`src/rtl/adder_pkg.sv`:
```
// Shared configuration helpers for the pipelined adder/subtractor.
// Holds the operation encoding and the slice-geometry functions used at elaboration.
package adder_pkg;

   localparam logic OP_SUB = 1'b1;

   function automatic int unsigned slice_width(input int unsigned width,
                                               input int unsigned stages);
      return (stages == 0) ? width : width / stages;
   endfunction

   function automatic bit cfg_ok(input int unsigned width, input int unsigned stages);
      return (stages >= 1) && (stages <= width) && ((width % stages) == 0);
   endfunction

endpackage

```
`src/rtl/adder_slice.sv`:
```
// Combinational SLICE-bit ripple adder built from full-adder cells.
// Also exposes the carry into its top bit so the last slice can form signed overflow.
module adder_slice #(
   parameter int unsigned SLICE = 4
) (
   input  logic [SLICE-1:0] a,
   input  logic [SLICE-1:0] b,
   input  logic             cin,
   output logic [SLICE-1:0] sum,
   output logic             cout,
   output logic             c_msb_in
);

   logic [SLICE:0] carry_c;

   always_comb begin
      carry_c    = '0;
      sum        = '0;
      carry_c[0] = cin;
      for (int unsigned i = 0; i < SLICE; i++) begin
         sum[i]         = a[i] ^ b[i] ^ carry_c[i];
         carry_c[i + 1] = (a[i] & b[i]) | (carry_c[i] & (a[i] ^ b[i]));
      end
   end

   assign cout     = carry_c[SLICE];
   assign c_msb_in = carry_c[SLICE - 1];

endmodule

```
`src/rtl/pipelined_add_sub.sv`:
```
// WIDTH-bit add/subtract split into STAGES carry-registered slices under a valid/ready handshake.
// The whole pipe advances or stalls together; results emerge STAGES accepted cycles later.
module pipelined_add_sub
   import adder_pkg::*;
#(
   parameter int unsigned WIDTH  = 16,
   parameter int unsigned STAGES = 4
) (
   input  logic             clk,
   input  logic             rst_n,
   input  logic             in_valid,
   output logic             in_ready,
   input  logic [WIDTH-1:0] A,
   input  logic [WIDTH-1:0] B,
   input  logic             Cin,
   input  logic             Sub,
   output logic             out_valid,
   input  logic             out_ready,
   output logic [WIDTH-1:0] Sum,
   output logic             Carry,
   output logic             Overflow
);

   localparam int unsigned SLICE = slice_width(WIDTH, STAGES);
   localparam int unsigned LAST  = STAGES - 1;

   if (!cfg_ok(WIDTH, STAGES)) begin : g_bad_cfg
      $error("pipelined_add_sub: WIDTH must be a multiple of STAGES and 1 <= STAGES <= WIDTH");
   end

   // Per level: w holds finished low-slice sums with still-pending A slices above them,
   // bw holds the (possibly inverted) B operand, c the carry out of the slice just added.
   logic [STAGES-1:0] v_q, v_d, src_v;
   logic [STAGES-1:0] c_q, c_d, src_c;
   logic [WIDTH-1:0]  w_q   [STAGES];
   logic [WIDTH-1:0]  w_d   [STAGES];
   logic [WIDTH-1:0]  src_w [STAGES];
   logic [WIDTH-1:0]  bw_q  [STAGES];
   logic [WIDTH-1:0]  bw_d  [STAGES];
   logic [WIDTH-1:0]  src_bw[STAGES];
   logic [SLICE-1:0]  s_sum [STAGES];
   logic [STAGES-1:0] s_cout;
   logic              s_cmsb[STAGES];
   logic              ov_q, ov_d;
   logic              adv_c;

   assign adv_c    = !v_q[LAST] || out_ready;
   assign in_ready = adv_c;

   for (genvar k = 0; k < STAGES; k++) begin : g_stage
      if (k == 0) begin : g_head
         assign src_v[k]  = in_valid;
         assign src_w[k]  = A;
         assign src_bw[k] = (Sub == OP_SUB) ? ~B : B;
         assign src_c[k]  = (Sub == OP_SUB) ? 1'b1 : Cin;
      end else begin : g_tail
         assign src_v[k]  = v_q[k-1];
         assign src_w[k]  = w_q[k-1];
         assign src_bw[k] = bw_q[k-1];
         assign src_c[k]  = c_q[k-1];
      end

      adder_slice #(.SLICE(SLICE)) u_slice (
         .a        (src_w[k][k*SLICE +: SLICE]),
         .b        (src_bw[k][k*SLICE +: SLICE]),
         .cin      (src_c[k]),
         .sum      (s_sum[k]),
         .cout     (s_cout[k]),
         .c_msb_in (s_cmsb[k])
      );
   end

   // Data registers only load on a valid beat so the output holds across bubbles.
   always_comb begin
      v_d  = v_q;
      c_d  = c_q;
      ov_d = ov_q;
      for (int unsigned k = 0; k < STAGES; k++) begin
         w_d[k]  = w_q[k];
         bw_d[k] = bw_q[k];
      end
      if (adv_c) begin
         v_d = src_v;
         for (int unsigned k = 0; k < STAGES; k++) begin
            if (src_v[k]) begin
               w_d[k]                     = src_w[k];
               w_d[k][k*SLICE +: SLICE]   = s_sum[k];
               bw_d[k]                    = src_bw[k];
               c_d[k]                     = s_cout[k];
            end
         end
         if (src_v[LAST]) begin
            ov_d = s_cout[LAST] ^ s_cmsb[LAST];
         end
      end
   end

   always_ff @(posedge clk or negedge rst_n) begin
      if (!rst_n) begin
         v_q  <= '0;
         c_q  <= '0;
         ov_q <= 1'b0;
         for (int unsigned k = 0; k < STAGES; k++) begin
            w_q[k]  <= '0;
            bw_q[k] <= '0;
         end
      end else begin
         v_q  <= v_d;
         c_q  <= c_d;
         ov_q <= ov_d;
         for (int unsigned k = 0; k < STAGES; k++) begin
            w_q[k]  <= w_d[k];
            bw_q[k] <= bw_d[k];
         end
      end
   end

   assign out_valid = v_q[LAST];
   assign Sum       = w_q[LAST];
   assign Carry     = c_q[LAST];
   assign Overflow  = ov_q;

endmodule

```
`config.mk`:
```
export PLATFORM = ihp-sg13g2
export DESIGN_NAME = pipelined_add_sub
export DESIGN_NICKNAME = d
export VERILOG_FILES = /design/src/rtl/adder_pkg.sv /design/src/rtl/adder_slice.sv /design/src/rtl/pipelined_add_sub.sv
export SDC_FILE = /design/constraint.sdc
export NUM_CORES = 1
export LEC_CHECK = 0
export ABC_CLOCK_PERIOD_IN_PS = 1740
export BUFFER_PORTS_ARGS = -buffer_cell sg13g2_buf_4
export CAP_MARGIN = 15
export CORE_AREA = 18 18 136 139
export DETAILED_ROUTE_END_ITERATION = 6
export DIE_AREA = 0 0 154 157
export PLACE_DENSITY = 0.87
export SYNTH_ARGS = -nofsm -noshare
export SYNTH_HDL_FRONTEND = slang
export SYNTH_SLANG_ARGS = --single-unit
```
`constraint.sdc`:
```
create_clock -name clk -period 1.74 [get_ports clk]
set_input_delay 0.174 -clock clk [delete_from_list [all_inputs] [get_ports clk]]
set_output_delay 0.174 -clock clk [all_outputs]
set_load 0.01 [all_outputs]
```
* Word level (Yosys, flattened, before mapping)
Index checks and enable logic that the tools add are counted.
Widths: inputs -> output; s select.
** Cells by class
- $add $sub $neg :: 0
- Multipliers :: 0
- Divide/modulo/power cells :: 0
- Magnitude comparators :: 0
- Eq/ne operators :: 0
- Shifts and indexed selects :: 0
- Multiplexer cells :: 2
- Bitwise gates (word level) :: 82
- Reduce and logical (&&, ||, !) cells :: 6
** Operator list (number)
- $xor 1x1->1 :: 33
- $and 1x1->1 :: 32
- $mux 16 :: 1
- $not 16->16 :: 1
- $or 1x1->1 :: 16
- $reduce_and 2->1 :: 4
- $logic_not 1->1 :: 1
- $logic_or 1x1->1 :: 1
- $mux 1 :: 1
** Word-level totals
- Flip-flop bits (word level) :: 121
- Latch bits :: 0
- Bits in writable memories :: 0
- Bits in read-only memories :: 0
- Bits of input ports :: 38
- Output and inout bits :: 20
- Logic and storage cells :: 103
- Memories kept :: 0

* Depth between registers and ports, before layout
Gate-level depths: netlist (run 1).
- Word-level depth :: 11
- Depth in mapped cells :: 7
- Depth with buffers taken out :: 6

* Hierarchy
From an unflattened synthesis (run 1), not the netlist that was laid out.
** Unflattened totals
- Cell total of the unflattened synthesis :: 341
- Area, all modules :: 8329.8 um^2
** By module, submodules not included
- pipelined_add_sub :: instances 1, cells an instance 233, area an instance 7168.7 um^2, seq. area each 4751.9 um^2
- adder_slice :: instances 4, cells an instance 27, area an instance 290.3 um^2, seq. area each 0.0 um^2

* Least setup slack after synthesis (run 1)
Ideal clock, no wire load.
- Path type :: register to register
- Start point :: reg bw_q[28] in the netlist's numbering
- End point :: reg ov_q (netlist: Overflow)
- Library setup time :: 0.128 ns
- Data arrival time :: 0.906 ns
- Data required time :: 1.612 ns
- Path slack :: 0.706 ns
- Stages on the path, launching flop included :: 7
- Buffers on the path :: 0
- Period minus slack after synthesis :: 1.034 ns
- Path through :: dfrbpq_1 o21ai_1 a21oi_2 nor3_2 o21ai_1 mux2_1 o21ai_1
** On the way
- Longest elaborated chain between the ends :: 10
- Elaborated cells between the ends (all ways) :: 11
- Classes of those cells :: bitwise: 11
** Ends and longest elaborated chain
- start, declared :: line pipelined_add_sub.sv:38 : logic [WIDTH-1:0] bw_q [STAGES];
- start signal, assigned by index :: line pipelined_add_sub.sv:113 : bw_q[k] <= bw_d[k];
- $xor 1x1->1 :: line adder_slice.sv:22 : carry_c[i + 1] = (a[i] & b[i]) | (carry_c[i] & (a[i] ^ b[i]));
- $and 1x1->1 :: line adder_slice.sv:22
- $or 1x1->1 * :: line adder_slice.sv:22
- $and 1x1->1 * :: line adder_slice.sv:22
- $or 1x1->1 * :: line adder_slice.sv:22
- $and 1x1->1 * :: line adder_slice.sv:22
- $or 1x1->1 * :: line adder_slice.sv:22
- $and 1x1->1 :: line adder_slice.sv:22
- $or 1x1->1 :: line adder_slice.sv:22
- $xor 1x1->1 * :: line pipelined_add_sub.sv:93 : ov_d = s_cout[LAST] ^ s_cmsb[LAST];
- end signal, assigned :: line pipelined_add_sub.sv:110 : ov_q <= ov_d;
- end, declared :: line pipelined_add_sub.sv:44 : logic ov_q, ov_d;
Every way passes the cells marked *; elsewhere a longest branch is shown, timed or not.
A chain may end at the register's enable or synchronous reset.

* Final worst setup path (run 1)
- Start point :: reg v_q[3]
- End point :: reg w_q, in the netlist src_w[32]
** On the way
- Longest elaborated chain between the ends :: 3
** Ends and longest elaborated chain
- start, declared :: line pipelined_add_sub.sv:33 : logic [STAGES-1:0] v_q, v_d, src_v;
- start signal, assigned :: line pipelined_add_sub.sv:108 : v_q <= v_d;
- $logic_not 1->1 :: line pipelined_add_sub.sv:47 : assign adv_c = !v_q[LAST] || out_ready;
- $logic_or 1x1->1 :: line pipelined_add_sub.sv:47
- $reduce_and 2->1 (no line)
- end signal, assigned by index :: line pipelined_add_sub.sv:112 : w_q[k] <= w_d[k];
- end, declared :: line pipelined_add_sub.sv:35 : logic [WIDTH-1:0] w_q [STAGES];
Every way passes these cells.

==> results of run 1 <==
state kept, by name (all words and copies together), names as in the netlist:
signal    count
src_w        48
bw_q         24
v_q           4
c_q           4
Sum          16
Overflow      1
per-layer routing:
layer / share of wire (%) / global-route usage, %
Metal2: 54 / 18.3
Metal3: 43 / 10.4
Metal4: 2.7 / 0.233
Metal5: 0.0085 / 0
timing repair:
action                                  4_1_cts  5_1_grt
gates resized for setup                       0        0
endpoints found under the setup margin        0        0
hold endpoints to repair                      0        2
hold buffers                                  0        2
final cells by class:
type / instances / area share (%)
sequential: 97 / 49.7
multi-input combinational: 256 / 32.4
inverter: 11 / 0.627
clock inverter: 15 / 0.855
timing repair buffer: 101 / 12.3
clock buffer: 17 / 4.10
final timing paths:
kind	start	to	slack (ns)	cells after the start
worst min-delay path	A[6]	src_w[38]$_DFFE_PN0P_	0.03	2
worst max-delay path	v_q[3]$_DFFE_PN0P_	src_w[32]$_DFFE_PN0P_	0.47	8
max in group asynchronous	rst_n	src_w[40]$_DFFE_PN0P_	1.18	3
min in group asynchronous	rst_n	src_w[45]$_DFFE_PN0P_	0.18	2
worst min register to register	src_w[33]$_DFFE_PN0P_	src_w[33]$_DFFE_PN0P_	0.28	2
worst max register to register	v_q[3]$_DFFE_PN0P_	src_w[32]$_DFFE_PN0P_	0.47	8
power by group:
group	switching [uW]	internal [uW]
Clock	532	719
Combinational	861	1200
Sequential	425	4340
Total	1820	6260
through the flow:
step	cell area, um2	hold slack (ns)
final	9550	0.0297
after detailed placement	9050	0.279
after global routing	9550	0.00321
after global placement	9040	0.274
after floorplan	8040	0.262
after CTS	9520	0.0144
cells by family after synthesis:
family	count (synthesis)	share of synthesized area, %
DFF	97	59.1
and+or+nand+nor	81	8.22
AOI/OAI and AO/OA	70	8.46
muxes	63	14.2
xor gates and xnor gates	42	7.58
buffers and inverters	28	2.39
cell usage in the layout (no fill, tap or decap), types with 5 or more instances in the layout:
master / instances
nor2_1: 6
buf_1: 39
dfrbpq_1: 97
inv_1: 26
nand2b_1: 7
mux2_1: 63
nand2_1: 45
buf_8: 16
xor2_1: 8
nor2b_1: 5
a21oi_1: 10
o21ai_1: 49
buf_4: 59
xnor2_1: 34
critical path: cells and delay by family (launching register included):
kind | cells | cell delay [ns]
AOI/OAI and AO/OA | 1 | 0.04
DFF | 1 | 0.19
and+or+nand+nor | 3 | 0.35
buffers and inverters | 4 | 0.57
==> flow_summary_export.csv, run 1 <==
group,metric,value,unit
run_status,status,"finished with violations",
run_status,violations,"fanout limit",
power,p_total,8080,uW
timing,worst_pin_slew,0.245,ns
placed_design,post-place-ws,0.396,ns
cts,clock_latency,0.33,ns
timing,slew_headroom,90.2,%
setup_path,crit_top_cell,"buf_1",
timing,setup_slack,0.469,ns
floorplan,dieArea,0.0242,mm2
power,worst_ir_drop_vdd,9.53,mV
synthesis,postSynthAreaPerCell,21.1,um2
floorplan,core,0.0138,mm2
finish,fill_cells,596,
synthesis,yosysMostFrequentCell,"dfrbpq_1",
setup_path,worstPathRequired,1.95,ns
timing,finalCritPeriodShare,73.1,%
finish,fin_util,69.3,%
route,drt_iter0_markers,133,
synthesis,ys_top_cells_by_count,"dfrbpq_1 (97), mux2_1 (63), o21ai_1 (49), nand2_1 (45), xnor2_1 (34)",
route,wl_metal2,6410,um
power,p_leak,0.339,uW
synthesis,ys_seq_area_share,59.1,%
timing,finalHoldViolCount,0,
grt,grt_pass1_wl,19100,um
timing,tns,0,ns
synthesis,yosysTopAreaCellShare,59.1,%
cts,path_clk_slew,0.04,ns
timing,finalSetupViolations,0,
cts,cts_setup_buffers,0,
timing,rsz0062_at_grt,"no",
flow_run,drv_cap,0,
cts,cts.sinks,97,
timing,drv_fanout,1,
timing,fmaxAchievable,0.787,GHz
setup_path,end_kind,"flip-flop",
placed_design,io_buffer_count,57,
synthesis,ys_types,23,
placed_design,dp_hpwl,9180,um
finish,seqCellArea,0.00475,mm2
synthesis,ys_ff_latch,97,
synthesis,synth.area.top_cells,"dfrbpq_1 (59%), mux2_1 (14%), xnor2_1 (6.1%), o21ai_1 (5.5%), nand2_1 (4.1%)",
synthesis,syn_area,0.00804,mm2
grt,grt_usage,6.97,%
synthesis,synth_top_area_cell,"dfrbpq_1",
floorplan,rows,31,
route,firstDrtPassIters,4,
timing,post-route-min-period,1.27,ns
finish,post_route_cells_drive_above_1_share,15.9,%
setup_path,crit_type,"reg -> reg",
setup_path,cp_slowest_cell,"dfrbpq_1",
route,drt-vias-per-instance,5.92,
grt,grt_pass1_vias,3012,
synthesis,synth_flop_cell,"dfrbpq_1",
power,p_per_area,846,mW/mm2
floorplan,taps,0,
setup_path,cp_data_arrival_time,1.48,ns
placed_design,place_congestion,0.530,
floorplan,die_height,157,um
finish,multiInputGateArea,0.00309,mm2
finish,areaGrowthSynthToFinish,18.9,%
grt,grt-ovfl-total,0,
cts,numCtsBuffers,17,
finish,final_cells,497,
synthesis,netlist_instances,381,
floorplan,start_util,58.3,%
route,wl_per_cell,23.8,um
setup_path,cp_cell_sequence,"nand2b_1 -> buf_1 -> nand2_1 -> buf_1 -> buf_1 -> buf_1 -> nand2_1 -> o21ai_1",
route,postRouteAntennaNets,0,
floorplan,die_w,154,um
cts,htree_levels,4,
timing,finClkSkew,0.00517,ns
route,vias,2940,
route,route.metal3.wl,5100,um
floorplan,io_pins,58,
synthesis,yosysWarningCount,1,
grt,antenna_found_initial,0,
route,dr_wl_metal4,322,um
grt,grt_max_degree,17,
finish,fin_nets,522,
cts,cts_root_buf,"buf_4",
placed_design,place_inst,463,
setup_path,max_stage_delay,0.19,ns
cts,clk_path_buf_depth,2,
route,wl,11800,um
finish,diodes,0,
min_path,hp-class,"in -> reg",
timing,finalMaxSlewViolations,0,
cts,tritoncts,"done",
setup_path,start_kind,"flip-flop",
setup_path,cp_max_fo,8,
synthesis,synth_nets,419,
route,drc_errors,0,
Power figures use the tool's default switching activity.
==> run 2, diff against run 1 <==
Settings changed: ABC_CLOCK_PERIOD_IN_PS 1740 to 1310, CORE_AREA 18 18 136 139 to 18 18 138 141, DIE_AREA 0 0 154 157 to 0 0 156 159, PLACE_DENSITY 0.87 to 0.84.
Clock period 1.74 ns to 1.31 ns, I/O delays scaled along.
==> run 2 against run 1 <==
  * The run still ends with fanout limit unresolved
  * Flip-flop and latch count unchanged
  * Combinational power increased by 37%
  * Via count up 2.1%
  * Non-clock buffer count grew 28
  * Global-route usage up 0.083 points
  * Register-to-register slack got worse by 0.29 ns
  * Sequential share of layout area down 2.2 points
  * Core utilization is 0.15 points lower
  * Total power increased by 35%
  * Fmax is 12% higher
  * Die area grew 2.6%
  * Critical path depth is 2 lower
  * Largest power group unchanged
  * Highest routed layer is now Metal4
==> flow_summary_export.csv, run 2 (same netlist as run 1, synthesis figures left out) <==
group,metric,value,unit
cts,clk_path_buf_depth,2,
timing,fmaxAchievable,0.882,GHz
grt,grt_usage,7.06,%
finish,fin_nets,550,
setup_path,start_kind,"flip-flop",
timing,worst_pin_slew,0.305,ns
finish,areaGrowthSynthToFinish,24.4,%
timing,tns,0,ns
route,drt_iter0_markers,174,
timing,finalSetupViolations,0,
power,p_per_area,1090,mW/mm2
setup_path,cp_max_fo,4,
power,worst_ir_drop_vdd,11.3,mV
timing,slew_headroom,87.8,%
finish,mostFrequentLayoutCell,"dfrbpq_1",
floorplan,io_pins,58,
finish,layout_common_cells,"dfrbpq_1 (97), mux2_1 (63), buf_4 (58)",
floorplan,taps,0,
run_status,status,"finished with violations",
finish,post_route_cells_drive_above_1_share,16.8,%
setup_path,crit_type,"reg -> reg",
cts,cts.sinks,97,
route,wl_per_cell,23.0,um
placed_design,dp_hpwl,9020,um
timing,post-route-min-period,1.13,ns
setup_path,cp_data_arrival_time,1.35,ns
finish,fill_cells,605,
floorplan,die_w,156,um
route,drt-vias-per-instance,5.72,
timing,drv_fanout,1,
finish,largest_reg_flops,48,
floorplan,rows,32,
cts,htree_levels,4,
floorplan,dieArea,0.0248,mm2
placed_design,post-place-ws,0.141,ns
min_path,hp-class,"in -> reg",
floorplan,core,0.0145,mm2
cts,clock_latency,0.34,ns
cts,numCtsBuffers,17,
finish,diodes,0,
run_status,violations,"fanout limit",
grt,antenna_found_initial,0,
timing,finalMaxSlewViolations,0,
setup_path,end_kind,"flip-flop",
timing,finalCritPeriodShare,86.6,%
cts,cts_setup_buffers,0,
timing,finClkSkew,0.00378,ns
route,wl,12100,um
grt,grt_pass1_wl,20100,um
cts,ctsResizeCount,0,
grt,grt_pass1_vias,3193,
route,postRouteAntennaNets,0,
grt,grt_max_degree,17,
setup_path,worstPathRequired,1.53,ns
route,drc_errors,0,
timing,rsz0062_at_grt,"no",
cts,path_clk_slew,0.04,ns
placed_design,io_buffer_count,57,
route,vias,3002,
grt,grt-ovfl-total,0,
floorplan,start_util,55.6,%
route,firstDrtPassIters,4,
placed_design,place_congestion,0.508,
cts,cts_root_buf,"buf_4",
flow_run,drv_cap,0,
timing,setup_slack,0.176,ns
floorplan,die_height,159,um
cts,tritoncts,"done",
cts,cts_hold_buf,22,
power,p_leak,0.369,uW
timing,finalHoldViolCount,0,
==> run 2: cell count changes in the layout (fill, tap and decap cells not counted) <==
cell | previous run | this run
buf_4 | 59 | 58
buf_2 | 2 | 9
buf_1 | 39 | 37
dlygate4sd3_1 | 2 | 23
buf_8 | 16 | 19
==> run 2: path summary, 6_finish.rpt <==
kind	start	end	slack [ns]	depth (start not counted)
setup / recovery	c_q[2]$_DFFE_PN0P_	Overflow$_DFFE_PN0P_	0.18	6
hold / removal	B[11]	bw_q[59]$_DFFE_PN0P_	0.008	3
setup reg to reg	c_q[2]$_DFFE_PN0P_	Overflow$_DFFE_PN0P_	0.18	6
hold reg to reg	bw_q[59]$_DFFE_PN0P_	bw_q[59]$_DFFE_PN0P_	0.29	2
max in group asynchronous	rst_n	src_w[12]$_DFFE_PN0P_	0.45	4
min in group asynchronous	rst_n	src_w[10]$_DFFE_PN0P_	0.37	2
==> run 2: critical path, cell delays in order (launching register included) <==
cell and delay, ns:
dfrbpq_1 0.22, o21ai_1 0.12, a21oi_2 0.12, nor3_2 0.05, o21ai_1 0.21, mux2_1 0.21, o21ai_1 0.07
==> run 2: power breakdown <==
part / switching (uW) / internal, uW
Combinational: 1140 / 1700
Clock: 738 / 957
Sequential: 578 / 5760
Total: 2450 / 8420
==> run 2: cell type report <==
type	instances	area, um2	share of cell area [%]
clock inverter	15	81.6	0.816
timing repair buffer	129	1620	16.2
sequential	97	4750	47.5
clock buffer	17	392	3.92
multi-input combinational	256	3090	30.9
inverter	11	59.9	0.599
==> run 2: metal layers <==
layer   wire, um  global-route usage, %  part of all wire (%)  vias to the layer above
Metal5         0                      0                     0                        -
Metal4       145                      0                   1.2                        0
Metal3      5260                   10.9                    44                       32
Metal2      6670                   18.1                    55                     1308
Metal1         -                      -                     -                     1662
==> run 2: stage by stage <==
stage | instances | hold slack (ns) | power (uW) | util, % | cell area, um2
after global placement | 470 | 0.274 | 9030 | 63.3 | 9150
final | 525 | 0.00841 | 10900 | 69.2 | 10000
after floorplan | 381 | 0.228 | 8170 | - | 8040
after detailed placement | 470 | 0.278 | 9170 | 63.3 | 9150
after global routing | 525 | 0.00304 | 11500 | 69.2 | 10000
after CTS | 524 | 0.00165 | 10900 | 69.1 | 9990
==> run 3, diff against run 2 <==
Settings changed: CELL_PAD_IN_SITES_DETAIL_PLACEMENT from default to 0, CELL_PAD_IN_SITES_GLOBAL_PLACEMENT from default to 2, CORE_AREA 18 18 138 141 to 18 18 160 163, DIE_AREA 0 0 156 159 to 0 0 178 181.
==> run 3 against run 2 <==
  * The run still ends with fanout limit unresolved
  * Critical path depth is the same
  * First-iteration DRC count shrank 42%
  * Sequential power is essentially flat
  * Critical endpoint unchanged
  * Largest cell class unchanged
==> flow_summary_export.csv, run 3 (same netlist as run 1, synthesis figures left out) <==
group,metric,value,unit
route,drt-vias-per-instance,5.63,
timing,drv_fanout,1,
setup_path,cp_cell_sequence,"o21ai_1 -> a21oi_2 -> nor3_2 -> o21ai_1 -> mux2_1 -> o21ai_1",
timing,rsz0062_at_grt,"no",
finish,fin_nets,533,
cts,cts_setup_buffers,0,
route,firstDrtPassIters,4,
floorplan,io_pins,58,
cts,htree_levels,4,
timing,finalHoldViolCount,0,
setup_path,crit_top_cell,"o21ai_1",
power,clkPwrFrac,23.1,%
cts,numCtsBuffers,17,
power,p_comb_share,23.5,%
finish,fin_util,49.9,%
cts,cts_hold_buf,0,
finish,areaGrowthSynthToFinish,26.2,%
power,p_leak,0.723,uW
timing,worst_pin_slew,0.250,ns
floorplan,rows,38,
power,pwr-share-seq,53.4,%
floorplan,die_height,181,um
setup_path,cp_data_arrival_time,1.32,ns
timing,slew_headroom,90.0,%
grt,grt_pass1_vias,3076,
run_status,status,"finished with violations",
placed_design,dp_hpwl,9250,um
floorplan,die_w,178,um
cts,tritoncts,"done",
power,p_per_area,1170,mW/mm2
cts,clock_latency,0.30,ns
power,cell_internal_pwr,9320,uW
power,power.net_switching,2520,uW
finish,diodes,0,
setup_path,path_delay_family,"compound AO/OA/AOI/OAI gates",
timing,tns,0,ns
finish,fill_cells,1104,
grt,grt_max_degree,17,
finish,mostFrequentLayoutCell,"dfrbpq_1",
setup_path,critPathBufInv,0,
floorplan,dieArea,0.0322,mm2
finish,layout_common_cells,"dfrbpq_1 (97), mux2_1 (63), buf_4 (59)",
power,worst_ir_drop_vdd,7.82,mV
setup_path,worstPathRequired,1.47,ns
floorplan,start_util,39.5,%
cts,path_clk_slew,0.03,ns
setup_path,cp_slowest_cell,"dfrbpq_1",
route,wl_per_cell,23.1,um
cts,clk_path_buf_depth,2,
timing,finalCritPeriodShare,88.9,%
timing,fmaxAchievable,0.859,GHz
route,vias,2860,
placed_design,place_congestion,0.489,
grt,grt_pass1_wl,19000,um
min_path,hp-class,"in -> async",
floorplan,core,0.0203,mm2
cts,cts_root_buf,"buf_8",
setup_path,cp_max_fo,4,
finish,largest_reg_flops,48,
cts,ctsResizeCount,0,
placed_design,io_buffer_count,57,
finish,post_route_cells_drive_above_1_share,17.9,%
grt,grt-ovfl-total,0,
power,switching_share,21.2,%
run_status,violations,"fanout limit",
setup_path,end_kind,"flip-flop",
floorplan,taps,0,
setup_path,r2r_cells,6,
timing,post-route-min-period,1.16,ns
route,postRouteAntennaNets,0,
setup_path,start_kind,"flip-flop",
timing,finClkSkew,0.0140,ns
setup_path,crit_type,"reg -> reg",
timing,finalSetupViolations,0,
grt,grt_usage,5.06,%
flow_run,drv_cap,0,
setup_path,crit_cells,6,
cts,cts.sinks,97,
grt,antenna_found_initial,0,
route,drt_iter0_markers,101,
route,wl,11800,um
setup_path,max_stage_delay,0.22,ns
route,drc_errors,0,
timing,finalMaxSlewViolations,0,
==> run 3: worst paths after layout <==
path                                 startpoint               endpoint  slack (ns)
hold / removal                            rst_n     c_q[1]$_DFFE_PN0P_        0.04
hold reg to reg            src_w[9]$_DFFE_PN0P_   src_w[9]$_DFFE_PN0P_        0.28
setup reg to reg             c_q[2]$_DFFE_PN0P_   Overflow$_DFFE_PN0P_        0.15
setup / recovery             c_q[2]$_DFFE_PN0P_   Overflow$_DFFE_PN0P_        0.15
max in group asynchronous                 rst_n  src_w[28]$_DFFE_PN0P_        0.81
min in group clk                          A[13]  src_w[45]$_DFFE_PN0P_        0.04
==> run 3: routing by layer <==
metal   wire length, um  up-vias  global-route usage, %
Metal1                -     1614                      -
Metal2             6290     1234                   12.0
Metal3             5420       12                   8.53
Metal4               48        0                      0
Metal5                0        -                      0
==> run 3: final cells by class <==
| cell class | count | area, um2 | share of cell area (%) |
|---|---|---|---|
| clock inverters | 15 | 81.6 | 0.805 |
| repair buffers | 112 | 1410 | 13.9 |
| inverters | 11 | 59.9 | 0.590 |
| flip-flops and latches | 97 | 4750 | 46.8 |
| clock buffers | 17 | 749 | 7.39 |
| multi-input cells | 256 | 3090 | 30.5 |
==> run 3: power by group through the flow <==
stage	registers [uW]	clock network, uW	logic [uW]
6_report	6320	2740	2780
5_1_grt	6470	2900	3070
4_1_cts	6360	2780	2800
3_5_place_dp	6390	0	2790
3_3_place_gp	6370	0	2740
2_1_floorplan	6240	0	1930
==> run 3: metrics by stage <==
stage               hold WS, ns  setup slack [ns]  area, um2  cells  power (uW)
global route           0.000633            0.0635      10100    508       12400
finish                   0.0354             0.146      10100    508       11800
global placement          0.272             0.180       9180    468        9100
floorplan                 0.228             0.276       8040    381        8170
detailed placement        0.276             0.133       9180    468        9190
CTS                      0.0140             0.149      10000    500       11900
